<file path="src/rtl/servo_angle_sequencer_if.sv">
// Target-angle write port: valid/ready handshake carrying a channel select and angle.
interface servo_angle_sequencer_if;
  logic       cmd_valid;
  logic       cmd_ready;
  logic [1:0] cmd_ch;
  logic [7:0] cmd_angle;

  modport master (output cmd_valid, output cmd_ch, output cmd_angle, input cmd_ready);
  modport slave  (input cmd_valid, input cmd_ch, input cmd_angle, output cmd_ready);
endinterface

</file>
<file path="src/rtl/servo_angle_sequencer.sv">
// Four-channel servo angle slewer: moves each output toward its target by at most
// STEP degrees once per update period and strobes nextangle after any change.
module servo_angle_sequencer #(
  parameter int UPDATE_CYCLES = 1_000_000,
  parameter int STEP          = 2,
  parameter int MAX_ANGLE     = 180,
  parameter int RESET_ANGLE   = 90
) (
  input  logic                   clk,
  input  logic                   rst,
  servo_angle_sequencer_if.slave cmd,
  output logic [7:0]             angle1,
  output logic [7:0]             angle2,
  output logic [7:0]             angle3,
  output logic [7:0]             angle4,
  output logic                   nextangle,
  output logic                   busy
);
  typedef enum logic [1:0] {S_INIT, S_WAIT, S_STROBE} state_t;

  localparam int              CW    = (UPDATE_CYCLES > 1) ? $clog2(UPDATE_CYCLES) : 1;
  localparam logic [CW-1:0]   LAST  = CW'(UPDATE_CYCLES - 1);
  localparam logic [8:0]      STEP9 = 9'(STEP);
  localparam logic [7:0]      MAXA  = 8'(MAX_ANGLE);
  localparam logic [7:0]      RSTA  = 8'(RESET_ANGLE);

  state_t        state;
  logic [CW-1:0] cnt;
  logic [7:0]    cur    [4];
  logic [7:0]    tgt    [4];
  logic [7:0]    cur_nx [4];
  logic [7:0]    tgt_nx [4];
  logic [7:0]    wdata;
  logic          tick;
  logic          accept;
  logic          changed;
  logic          busy_nx;

  // One bounded step toward the target; the step shrinks to land exactly on it.
  function automatic logic [7:0] slew(input logic [7:0] c, input logic [7:0] t);
    logic [8:0] d;
    d = '0;
    if (c < t) begin
      d    = {1'b0, t} - {1'b0, c};
      slew = 8'({1'b0, c} + ((d < STEP9) ? d : STEP9));
    end else if (c > t) begin
      d    = {1'b0, c} - {1'b0, t};
      slew = 8'({1'b0, c} - ((d < STEP9) ? d : STEP9));
    end else begin
      slew = c;
    end
  endfunction

  assign tick   = (state == S_WAIT) && (cnt == LAST);
  assign accept = cmd.cmd_valid && cmd.cmd_ready;
  assign wdata  = (cmd.cmd_angle > MAXA) ? MAXA : cmd.cmd_angle;

  // A write landing on a tick edge only affects tgt_nx, so the tick slews toward the old target.
  always_comb begin
    changed = 1'b0;
    busy_nx = 1'b0;
    for (int unsigned i = 0; i < 4; i++) begin
      cur_nx[i] = tick ? slew(cur[i], tgt[i]) : cur[i];
      tgt_nx[i] = tgt[i];
      if (accept && (cmd.cmd_ch == 2'(i))) tgt_nx[i] = wdata;
      if (cur_nx[i] != cur[i]) changed = 1'b1;
      if (cur_nx[i] != tgt_nx[i]) busy_nx = 1'b1;
    end
  end

  always_ff @(posedge clk) begin
    if (rst) begin
      state         <= S_INIT;
      cnt           <= '0;
      nextangle     <= 1'b0;
      busy          <= 1'b0;
      cmd.cmd_ready <= 1'b0;
      for (int unsigned i = 0; i < 4; i++) begin
        cur[i] <= RSTA;
        tgt[i] <= RSTA;
      end
    end else begin
      nextangle <= 1'b0;
      busy      <= busy_nx;
      for (int unsigned i = 0; i < 4; i++) begin
        cur[i] <= cur_nx[i];
        tgt[i] <= tgt_nx[i];
      end
      if (state != S_INIT) cnt <= (cnt == LAST) ? '0 : cnt + 1'b1;
      case (state)
        S_INIT: begin
          nextangle     <= 1'b1;
          cmd.cmd_ready <= 1'b1;
          state         <= S_WAIT;
        end
        S_WAIT: begin
          if (tick && changed) state <= S_STROBE;
        end
        S_STROBE: begin
          nextangle <= 1'b1;
          state     <= S_WAIT;
        end
        default: state <= S_INIT;
      endcase
    end
  end

  assign angle1 = cur[0];
  assign angle2 = cur[1];
  assign angle3 = cur[2];
  assign angle4 = cur[3];
endmodule

</file>
<file path="src/flat_wrapper.sv">
// flat-port wrapper written by rule: the top's interface ports become plain ports
module servo_angle_sequencer_flat 
#(
  parameter int UPDATE_CYCLES = 1_000_000,
  parameter int STEP          = 2,
  parameter int MAX_ANGLE     = 180,
  parameter int RESET_ANGLE   = 90
)
  (clk, rst, angle1, angle2, angle3, angle4, nextangle, busy, cmd_cmd_valid, cmd_cmd_ch, cmd_cmd_angle, cmd_cmd_ready);
  servo_angle_sequencer_if cmd_i ();
  input  logic clk;
  input  logic rst;
  output logic [7:0] angle1;
  output logic [7:0] angle2;
  output logic [7:0] angle3;
  output logic [7:0] angle4;
  output logic nextangle;
  output logic busy;
  input wire logic [$bits(cmd_i.cmd_valid)-1:0] cmd_cmd_valid;
  input wire logic [$bits(cmd_i.cmd_ch)-1:0] cmd_cmd_ch;
  input wire logic [$bits(cmd_i.cmd_angle)-1:0] cmd_cmd_angle;
  output wire logic [$bits(cmd_i.cmd_ready)-1:0] cmd_cmd_ready;
  assign cmd_i.cmd_valid = cmd_cmd_valid;
  assign cmd_i.cmd_ch = cmd_cmd_ch;
  assign cmd_i.cmd_angle = cmd_cmd_angle;
  assign cmd_cmd_ready = cmd_i.cmd_ready;
  servo_angle_sequencer #(.UPDATE_CYCLES(UPDATE_CYCLES), .STEP(STEP), .MAX_ANGLE(MAX_ANGLE), .RESET_ANGLE(RESET_ANGLE)) u_core (.clk(clk), .rst(rst), .cmd(cmd_i), .angle1(angle1), .angle2(angle2), .angle3(angle3), .angle4(angle4), .nextangle(nextangle), .busy(busy));
endmodule
</file>
<file path="config.mk">
export PLATFORM = asap7
export DESIGN_NAME = servo_angle_sequencer_flat
export DESIGN_NICKNAME = d
export VERILOG_FILES = /design/src/rtl/servo_angle_sequencer_if.sv /design/src/rtl/servo_angle_sequencer.sv /design/src/flat_wrapper.sv
export SDC_FILE = /design/constraint.sdc
export NUM_CORES = 1
export LEC_CHECK = 0
export ABC_AREA = 1
export BUFFER_PORTS_ARGS = -buffer_cell BUFx3_ASAP7_75t_R
export CORE_ASPECT_RATIO = 0.8
export CORE_MARGIN = 2.5
export CORE_UTILIZATION = 45
export CORNER = BC
export CTS_CLUSTER_SIZE = 25
export DETAILED_ROUTE_END_ITERATION = 8
export HOLD_SLACK_MARGIN = 6.0
export PLACE_DENSITY = 0.69
export SLEW_MARGIN = 20
export SYNTH_ARGS = -nofsm -noshare
export SYNTH_HDL_FRONTEND = slang
export SYNTH_SLANG_ARGS = --single-unit
</file>
<file path="constraint.sdc">
# times in ps, capacitances in fF
create_clock -name clk -period 1250 [get_ports clk]
set_input_delay 250 -clock clk [delete_from_list [all_inputs] [get_ports clk]]
set_output_delay 250 -clock clk [all_outputs]
set_load 5 [all_outputs]
</file>
==> results of run 1 <==
worst min-delay path by stage:
stage	startpoint	slack [ps]	to
floorplan	u_core.cnt[19]$_SDFFE_PP0P_	39	u_core.cnt[19]$_SDFFE_PP0P_
global placement	u_core.cnt[19]$_SDFFE_PP0P_	41	u_core.cnt[19]$_SDFFE_PP0P_
detailed placement	u_core.cnt[19]$_SDFFE_PP0P_	41	u_core.cnt[19]$_SDFFE_PP0P_
CTS	u_core.cnt[19]$_SDFFE_PP0P_	42	u_core.cnt[19]$_SDFFE_PP0P_
global route	u_core.cnt[11]$_SDFFE_PP0P_	44	u_core.cnt[11]$_SDFFE_PP0P_
finish	u_core.cnt[19]$_SDFFE_PP0P_	42	u_core.cnt[19]$_SDFFE_PP0P_
cell type report:
type                    count  area, um2
clock buffers              14       2.87
clock inverters             1      0.117
fillers                  1889        186
multi-input cells        1119        123
flip-flops and latches     89       26.0
well taps                 124       3.62
repair buffers             48       4.20
inverters                 237       10.9
synthesized netlist by cell type, drive strengths merged:
master	number
NOR3	24
OR3	3
AND4	8
XNOR2	28
FA	14
AO32	1
OAI21	122
NOR2	217
OR2	6
OR5	2
AO21	77
AOI22	3
AOI221	1
AND2	48
BUF	48
DFFHQN	89
NAND3	57
INV	237
AND3	51
AOI21	132
OA21	21
AO221	2
NAND2	226
XOR2	65
MAJ	3
OR4	3
AOI211	1
OA221	1
OA211	3
power by group:
group	leakage (nW)	internal (mW)	switching [mW]
logic	106	0.0446	0.0839
registers	13.3	0.110	0.00242
clock network	2.74	0.0629	0.0425
total	122	0.217	0.129
stage by stage:
step | hold slack (ps) | utilization, % | total power, mW | std cells
finish | 41.5 | 47.8 | 0.346 | 1632
global route | 44.1 | 47.8 | 0.356 | 1632
CTS | 41.5 | 47.8 | 0.346 | 1632
detailed placement | 40.8 | 47.0 | 0.244 | 1617
global placement | 40.7 | 47.0 | 0.243 | 1617
floorplan | 39.2 | - | 0.232 | 1493
layer usage:
| layer | vias to the layer above | track usage [%] | wire (um) |
|---|---|---|---|
| M1 | 4732 | - | - |
| M2 | 6507 | 19.1 | 1580 |
| M3 | 549 | 13.6 | 1610 |
| M4 | 40 | 1.96 | 338 |
| M5 | 0 | 0.602 | 30 |
| M6 | 0 | 0 | 0 |
| M7 | - | 0 | 0 |
state kept, by name, summed over array words and instances (netlist names):
name and flops:
u_core.cur 32, u_core.tgt 32, u_core.cnt 20, u_core.state 2, u_core.busy 1, u_core.cmd.cmd_ready 1, u_core.nextangle 1
worst max-delay path, cell delays in order, from the launching register on:
cell	delay, ps
DFFHQNx1	58
INVx1	43
FAx1	42
INVx1	19
OAI21x1	25
NAND2x1	13
NAND2x1	21
OAI21x1	13
NOR2x1	9
NAND2x1	12
INVx1	17
NAND2x1	11
FAx1	22
INVx1	17
NOR2x1	12
AND3x1	23
AO21x1	16
NAND2x1	10
INVx1	12
OAI21x1	16
XOR2x2	31
XOR2x2	20
NAND3x1	14
NOR3x1	15
NAND2x1	14
NOR3x1	11
AOI21x1	10
logic make-up (layout without fill, tap and decap cells):
kind of cell,after synthesis,in the layout,share of synthesized area (%)
AOI/OAI and AO/OA,364,364,24.5
xor gates and xnor gates,93,93,9.08
adders and majority gates,17,17,1.97
buffers and inverters,285,300,9.47
DFF,89,89,15.8
and+or+nand+nor,645,645,39.2
==> impl_metrics.ini, run 1 <==
[run_status]
status = finished, final reports clean

[floorplan]
die_area_um2 = 583
core-area_um2 = 357
io_pins = 48
die_h_um = 22.1
row_count = 62
initial_core_util_pct = 46.1
fp.dieW_um = 26.4

[cells_and_area]
drive_gt1_share_pct = 19.2
area_delta_synth_final_pct = 3.74
final_cell_mix = 213 x INVx1, 213 x NAND2x1, 205 x NOR2x1
finalInstanceArea_um2 = 171
n_antenna_cell = 0
finalNetCount = 1531

[setup_path]
crit_path_end = u_core.busy$_SDFF_PP0_
r2r_cells = 26
startpoint = u_core.cur[3][1]$_SDFF_PP1_
crit_required_ps = 1282
r2r_start = u_core.cur[3][1]$_SDFF_PP1_
worstSetupPathType = reg -> reg
crit_arrival_ps = 573
cp_max_fo = 8
start_kind = flip-flop
worst_setup_path_end_kind = flip-flop
r2r_end = u_core.busy$_SDFF_PP0_
reg2reg_slack_ps = 709

[place]
place_congestion = 0.600
dp_hpwl_um = 2960
pre_cts_ws_ps = 718
place_area_um2 = 168
numPortBuffers = 47

[timing]
fin_crit_sh_pct = 43.3
worst_slack_ps = 709
clock-skew-final_ps = 2.94
fmax_mhz = 1850
min_period_ps = 541
rsz0062_at_grt = false
tightest_slew_ps = 143
slew_headroom_pct = 55.3
hold_viol = 0
setup_violations = 0
setup_tns_ps = 0
report.final.slew_viol_count = 0

[clock_network]
path_clk_slew_ps = 14
cts_made_buffers = 9
clockBufferDepth = 2
postCtsSetupBuffers = 0
cts-resized-gates = 0
h-tree-depth = 3
cts_tree = built
cts_hold_buf = 0
cts_sinks = 89
clock_latency_ps = 44
cts-root-buf = BUFx8

[power_and_ir_drop]
ir_drop_mv = 0.827
power.density_nw_per_um2 = 2030
p_leak_nw = 122

[synthesis]
yosysWarningCount = 1
synth_area_leader_cell = DFFHQNx1
ys_ff_latch = 89
netlist_area_um2 = 165
syn_inst = 1493
netlist.area_leader.share_pct = 15.8
synth_nets = 1520
synth_cell_types = 43
syn_avg_cell_area_um2 = 0.110
yosys-top-cells-area = DFFHQNx1 16%, NAND2x1 11%, NOR2x1 11%
yosysSeqAreaShare_pct = 15.8

[grt]
grt_overflow = 0
grt_usage_pct = 7.30
grt_first_pass_wirelength_um = 5520
grt_max_degree = 41
grt_pass1_vias = 10500

[drt]
vias_per_cell = 7.25
wl_per_cell_um = 2.18
drc = 0
drt_first_pass_iters = 6
ant_nets = 0
drt_wl_total_um = 3560
drt_iter0_drc = 156
vias = 11800

[min_path]
min_path_type = reg -> reg
hold_depth = 1

[flow_run]
drv_cap = 0
No activity file was read; power rests on OpenSTA's default activity.
==> inputs of run 2 (changes only) <==
PLACE_DENSITY = 0.72   (was 0.69)
clock period = 440 ps   (was 1250 ps; I/O delays follow)
==> run 2 against run 1 <==
  * The run now ends with setup timing unresolved
  * Clock power grew to 2.8 times the previous value
  * Flip-flop and latch count stayed put
  * Register-to-register slack got worse by 720 ps
  * Die area stayed put
  * Fmax is 19% higher
  * Total power grew to 2.9 times the previous value
==> impl_metrics.ini, run 2 (same netlist as run 1, synthesis figures left out) <==
[run_status]
status = finished with violations
violations = setup timing

[power_and_ir_drop]
p_comb_share_pct = 39.8
p_leak_nw = 141
power.density_nw_per_um2 = 5500
pwr-share-clk_pct = 29.0
intPower_uw = 643
seqPwrFrac_pct = 31.3
ir_drop_mv = 2.21
switching_share_pct = 36.6
power.switching_uw = 372

[setup_path]
cp_max_fo = 3
r2r_cells = 23
worst_setup_path_end_kind = flip-flop
r2r_end = u_core.busy$_SDFF_PP0_
crit_arrival_ps = 486
r2r_start = u_core.cur[1][0]$_SDFF_PP0_
start_kind = flip-flop
crit_required_ps = 471
worstSetupPathType = reg -> reg
reg2reg_slack_ps = -15

[floorplan]
io_pins = 48
core-area_um2 = 357
die_h_um = 22.1
die_area_um2 = 583
row_count = 62
initial_core_util_pct = 46.1
fp.dieW_um = 26.4

[timing]
report.final.slew_viol_count = 0
rsz0062_at_grt = true
hold_viol = 0
worst_slack_ps = -14.8
fin_crit_sh_pct = 103
slew_headroom_pct = 50.0
tightest_slew_ps = 160
fmax_mhz = 2200
setup_violations = 1
clock-skew-final_ps = 3.37
setup_tns_ps = -14.8
min_period_ps = 455

[grt]
grt_first_pass_wirelength_um = 5830
grt_max_degree = 40
grt_usage_pct = 7.65
grt_overflow = 0
grt_pass1_vias = 11300

[clock_network]
h-tree-depth = 3
cts_tree = built
path_clk_slew_ps = 14
cts_sinks = 89
cts-root-buf = BUFx8
clockBufferDepth = 2
cts_hold_buf = 0
clock_latency_ps = 44
cts_made_buffers = 9
cts-resized-gates = 0

[place]
place_congestion = 0.603
dp_hpwl_um = 3150
numPortBuffers = 47
place_inst = 1762

[cells_and_area]
layout_commonest_cell = NAND2x1
final_cell_mix = 210 x NAND2x1, 204 x INVx1, 204 x NOR2x1
fin_cells = 1778
area_delta_synth_final_pct = 12.1
drive_gt1_share_pct = 27.4
finalNetCount = 1676
n_antenna_cell = 0
largestRegisters = u_core.cur x32, u_core.tgt x32, u_core.cnt x20

[drt]
ant_nets = 0
vias_per_cell = 7.04
wl_per_cell_um = 2.09
drt_first_pass_iters = 4
drc = 0
vias = 12500
drt_iter0_drc = 241
drt_wl_total_um = 3710

[flow_run]
drv_cap = 0

[min_path]
whs_endpoint = u_core.cnt[19]$_SDFFE_PP0P_
min_path_type = reg -> reg
min-delay-start = u_core.cnt[19]$_SDFFE_PP0P_
hold_depth = 1
run 2: area by class of cell:
class / instances / area, um2
Clock inverter: 2 / 0.146
Sequential cell: 89 / 26.0
Clock buffer: 14 / 2.83
Fill cell: 1857 / 173
Timing Repair Buffer: 193 / 17.3
Tap cell: 124 / 3.62
Inverter: 237 / 11.2
Multi-Input combinational cell: 1119 / 123
run 2: routing by layer:
metal / wire, um / track usage, % / up-vias
M1: - / - / 5022
M2: 1590 / 19.4 / 6837
M3: 1700 / 14.5 / 609
M4: 362 / 2.01 / 44
M5: 58 / 1.03 / 0
M6: 0 / 0 / 0
M7: 0 / 0 / -
run 2: metrics by stage:
stage | hold slack (ps) | utilization, % | setup WS [ps] | power (mW) | cell area, um2
finish | 42.1 | 51.7 | -14.8 | 1.02 | 185
global route | 44.0 | 51.7 | -36.1 | 1.05 | 185
CTS | 41.7 | 51.7 | -12.2 | 1.02 | 185
detailed placement | 40.9 | 50.8 | -8.18 | 0.730 | 182
global placement | 40.7 | 50.8 | -4.93 | 0.727 | 182
floorplan | 39.2 | - | -29.0 | 0.661 | 165
run 2: repair_timing:
action                     CTS  global route
hold endpoints to repair     0             0
gates cloned                 0             0
setup endpoints to repair    1             3
pin swaps                    5             1
setup buffers                0             0
run 2: power by group through the flow:
stage | logic, mW | clock network (mW) | registers, mW
6_report | 0.404 | 0.294 | 0.317
3_3_place_gp | 0.400 | 0 | 0.328
3_5_place_dp | 0.402 | 0 | 0.328
4_1_cts | 0.403 | 0.297 | 0.318
5_1_grt | 0.421 | 0.307 | 0.317
2_1_floorplan | 0.333 | 0 | 0.328
run 2: worst max-delay path, cell delays in order (launching register included):
cell	delay, ps
DFFHQNx2	50
NAND2x2	18
FAx1	24
BUFx3	23
OAI21x1	16
XOR2x2	29
INVx1	7
NAND2x1	11
NOR3x1	19
FAx1	30
NAND2x1	18
OR5x1	33
XOR2x2	25
NOR2x1	9
OAI21x1	11
NAND2x1	8
AOI21x1	12
XOR2x2	28
AOI21x1	7
NAND3x1	17
NOR3x1	12
NAND2x1	12
NOR3x1	11
AOI21x1	10
run 2: how the worst max path moves through the flow:
stage	end	from	cells past startpoint
6_report	u_core.busy$_SDFF_PP0_	u_core.cur[1][0]$_SDFF_PP0_	23
5_1_grt	u_core.busy$_SDFF_PP0_	u_core.tgt[3][0]$_SDFF_PP0_	29
4_1_cts	u_core.busy$_SDFF_PP0_	u_core.tgt[3][0]$_SDFF_PP0_	29
3_5_place_dp	u_core.busy$_SDFF_PP0_	u_core.cur[1][0]$_SDFF_PP0_	27
3_3_place_gp	u_core.busy$_SDFF_PP0_	u_core.cur[1][0]$_SDFF_PP0_	27
2_1_floorplan	u_core.busy$_SDFF_PP0_	u_core.cur[1][0]$_SDFF_PP0_	26
==> inputs of run 3 (changes only) <==
CORE_ASPECT_RATIO = not set   (was 0.8)
==> run 3 against run 2 <==
  * The run still ends with setup timing unresolved
  * Clock power fell by 22%
  * Sequential power barely moved
  * Combinational power barely moved
  * Non-clock buffer count fell by 4
  * Total power fell by 6.9%
  * Register-to-register slack barely moved
  * Critical path depth rose by 6
  * Highest routed layer unchanged
==> impl_metrics.ini, run 3 (same netlist as run 1, synthesis figures left out) <==
[run_status]
status = finished with violations
violations = setup timing

[floorplan]
die_area_um2 = 582
initial_core_util_pct = 45.7
io_pins = 48
core-area_um2 = 360
row_count = 70
fp.dieW_um = 24.1
die_h_um = 24.1

[clock_network]
clockBufferDepth = 2
cts_sinks = 89
path_clk_slew_ps = 24
h-tree-depth = 3
cts-root-buf = BUFx4
cts_made_buffers = 9
postCtsSetupBuffers = 0
cts_tree = built
clock_latency_ps = 52
cts-resized-gates = 0

[timing]
whs_ps = 41.2
tightest_slew_ps = 123
report.final.slew_viol_count = 0
rsz0062_at_grt = true
clock-skew-final_ps = 5.14
min_period_ps = 455
slew_headroom_pct = 61.5
hold_viol = 0
fin_crit_sh_pct = 103
fmax_mhz = 2200
worst_slack_ps = -15.2
setup_violations = 1

[grt]
grt_usage_pct = 7.45
gr-usage-m2_pct = 17.3
grt_use_m3_pct = 15.1
top_usage_layer = M2
grt_pass1_vias = 11600
grt_max_degree = 40
grt_overflow = 0
grt_util_m4_pct = 1.63
grt_first_pass_wirelength_um = 5760

[cells_and_area]
final_core_util_pct = 51.1
final_cell_mix = 210 x NAND2x1, 204 x INVx1, 204 x NOR2x1
layout_commonest_cell = NAND2x1
nFillCells = 1903
largestRegisters = u_core.cur x32, u_core.tgt x32, u_core.cnt x20
drive_gt1_share_pct = 27.2
area_delta_synth_final_pct = 11.8
finalNetCount = 1672
n_antenna_cell = 0

[drt]
drt_iter0_drc = 175
ant_nets = 0
vias_per_cell = 6.95
vias = 12400
drt_wl_total_um = 3620
wl_per_cell_um = 2.02
drc = 0
drt_first_pass_iters = 4

[setup_path]
cp_max_fo = 4
worstSetupPathType = reg -> reg
start_kind = flip-flop
startpoint = u_core.tgt[3][0]$_SDFF_PP0_
worst_setup_path_end_kind = flip-flop
crit_top_cell = NAND2x1
reg2reg_slack_ps = -15
crit_path_top_delay_cell = DFFHQNx2
max_stage_delay_ps = 47
crit_required_ps = 478
crit_arrival_ps = 493
r2r_cells = 29
r2r_start = u_core.tgt[3][0]$_SDFF_PP0_
r2r_end = u_core.busy$_SDFF_PP0_

[place]
place_congestion = 0.618
pre_cts_ws_ps = -6.90
dp_hpwl_um = 3090
numPortBuffers = 47

[min_path]
min-delay-start = u_core.cnt[19]$_SDFFE_PP0P_
whs_endpoint = u_core.cnt[19]$_SDFFE_PP0P_
hold_depth = 1
min_path_type = reg -> reg

[power_and_ir_drop]
total_power_uw = 945
pwr-share-clk_pct = 24.2
switching_share_pct = 39.9
ir_drop_mv = 2.62
seqPwrFrac_pct = 33.3
power.density_nw_per_um2 = 5140
intPower_uw = 568
p_leak_nw = 140
power.switching_uw = 377
p_comb_share_pct = 42.5

[flow_run]
drv_cap = 0
[run 3: cell count changes in the layout (fill, tap and decap cells not counted)]
| cell | delta |
|---|---|
| BUFx4 | +9 |
| BUFx8 | -9 |
| BUFx3 | -5 |
| INVx5 | +3 |
| BUFx2 | -2 |
| BUFx24 | -1 |
| BUFx6f | +1 |
| CKINVDCx6p67 | +1 |
| INVx3 | -1 |
[run 3: per-layer routing]
layer,wire length [um],vias to the layer above,share of wire (%)
M1,-,5014,-
M7,0,-,0
M5,123,0,3.4
M6,0,0,0
M2,1420,6759,39
M3,1760,602,48
M4,323,65,8.9
[run 3: worst max path at each step]
stage                             end  cells past startpoint  slack, ps
6_report       u_core.busy$_SDFF_PP0_                     29        -15
5_1_grt        u_core.busy$_SDFF_PP0_                     29        -34
4_1_cts        u_core.busy$_SDFF_PP0_                     29        -12
3_5_place_dp   u_core.busy$_SDFF_PP0_                     26         -7
3_3_place_gp   u_core.busy$_SDFF_PP0_                     27         -3
2_1_floorplan  u_core.busy$_SDFF_PP0_                     26        -29
[run 3: area by class of cell]
cell class,count,area [um2],share of cell area [%]
Multi-Input combinational cell,1119,123,67.1
Sequential cell,89,26.0,14.1
Timing Repair Buffer,189,17.0,9.24
Inverter,237,11.2,6.08
Tap cell,140,4.08,2.22
Clock buffer,11,1.59,0.863
Clock inverter,5,0.729,0.396
[run 3: per-stage QoR]
stage / cell area [um2] / setup TNS, ps / instances
global route: 184 / -35.0 / 1790
detailed placement: 182 / -6.90 / 1774
global placement: 182 / -2.62 / 1774
floorplan: 165 / -29.0 / 1493
finish: 184 / -15.2 / 1790
CTS: 184 / -11.8 / 1790
[run 3: critical path, delay by kind of cell, from the launching register on]
family,cells,cell delay (ps)
and+or+nand+nor,16,174
buffers and inverters,5,60
xor gates and xnor gates,3,73
adders and majority gates,2,42
DFF,1,47
AOI/OAI and AO/OA,3,42
[run 3: what timing repair did]
action                     4_1_cts  5_1_grt
pin swaps                        7        0
setup endpoints to repair        1        2
hold buffers                     0        0
[run 3: power by group through the flow]
stage | combinational, mW | clock (mW) | sequential (mW)
6_report | 0.401 | 0.229 | 0.315
5_1_grt | 0.419 | 0.240 | 0.316
4_1_cts | 0.402 | 0.229 | 0.315
3_5_place_dp | 0.401 | 0 | 0.328
3_3_place_gp | 0.397 | 0 | 0.328
2_1_floorplan | 0.333 | 0 | 0.328
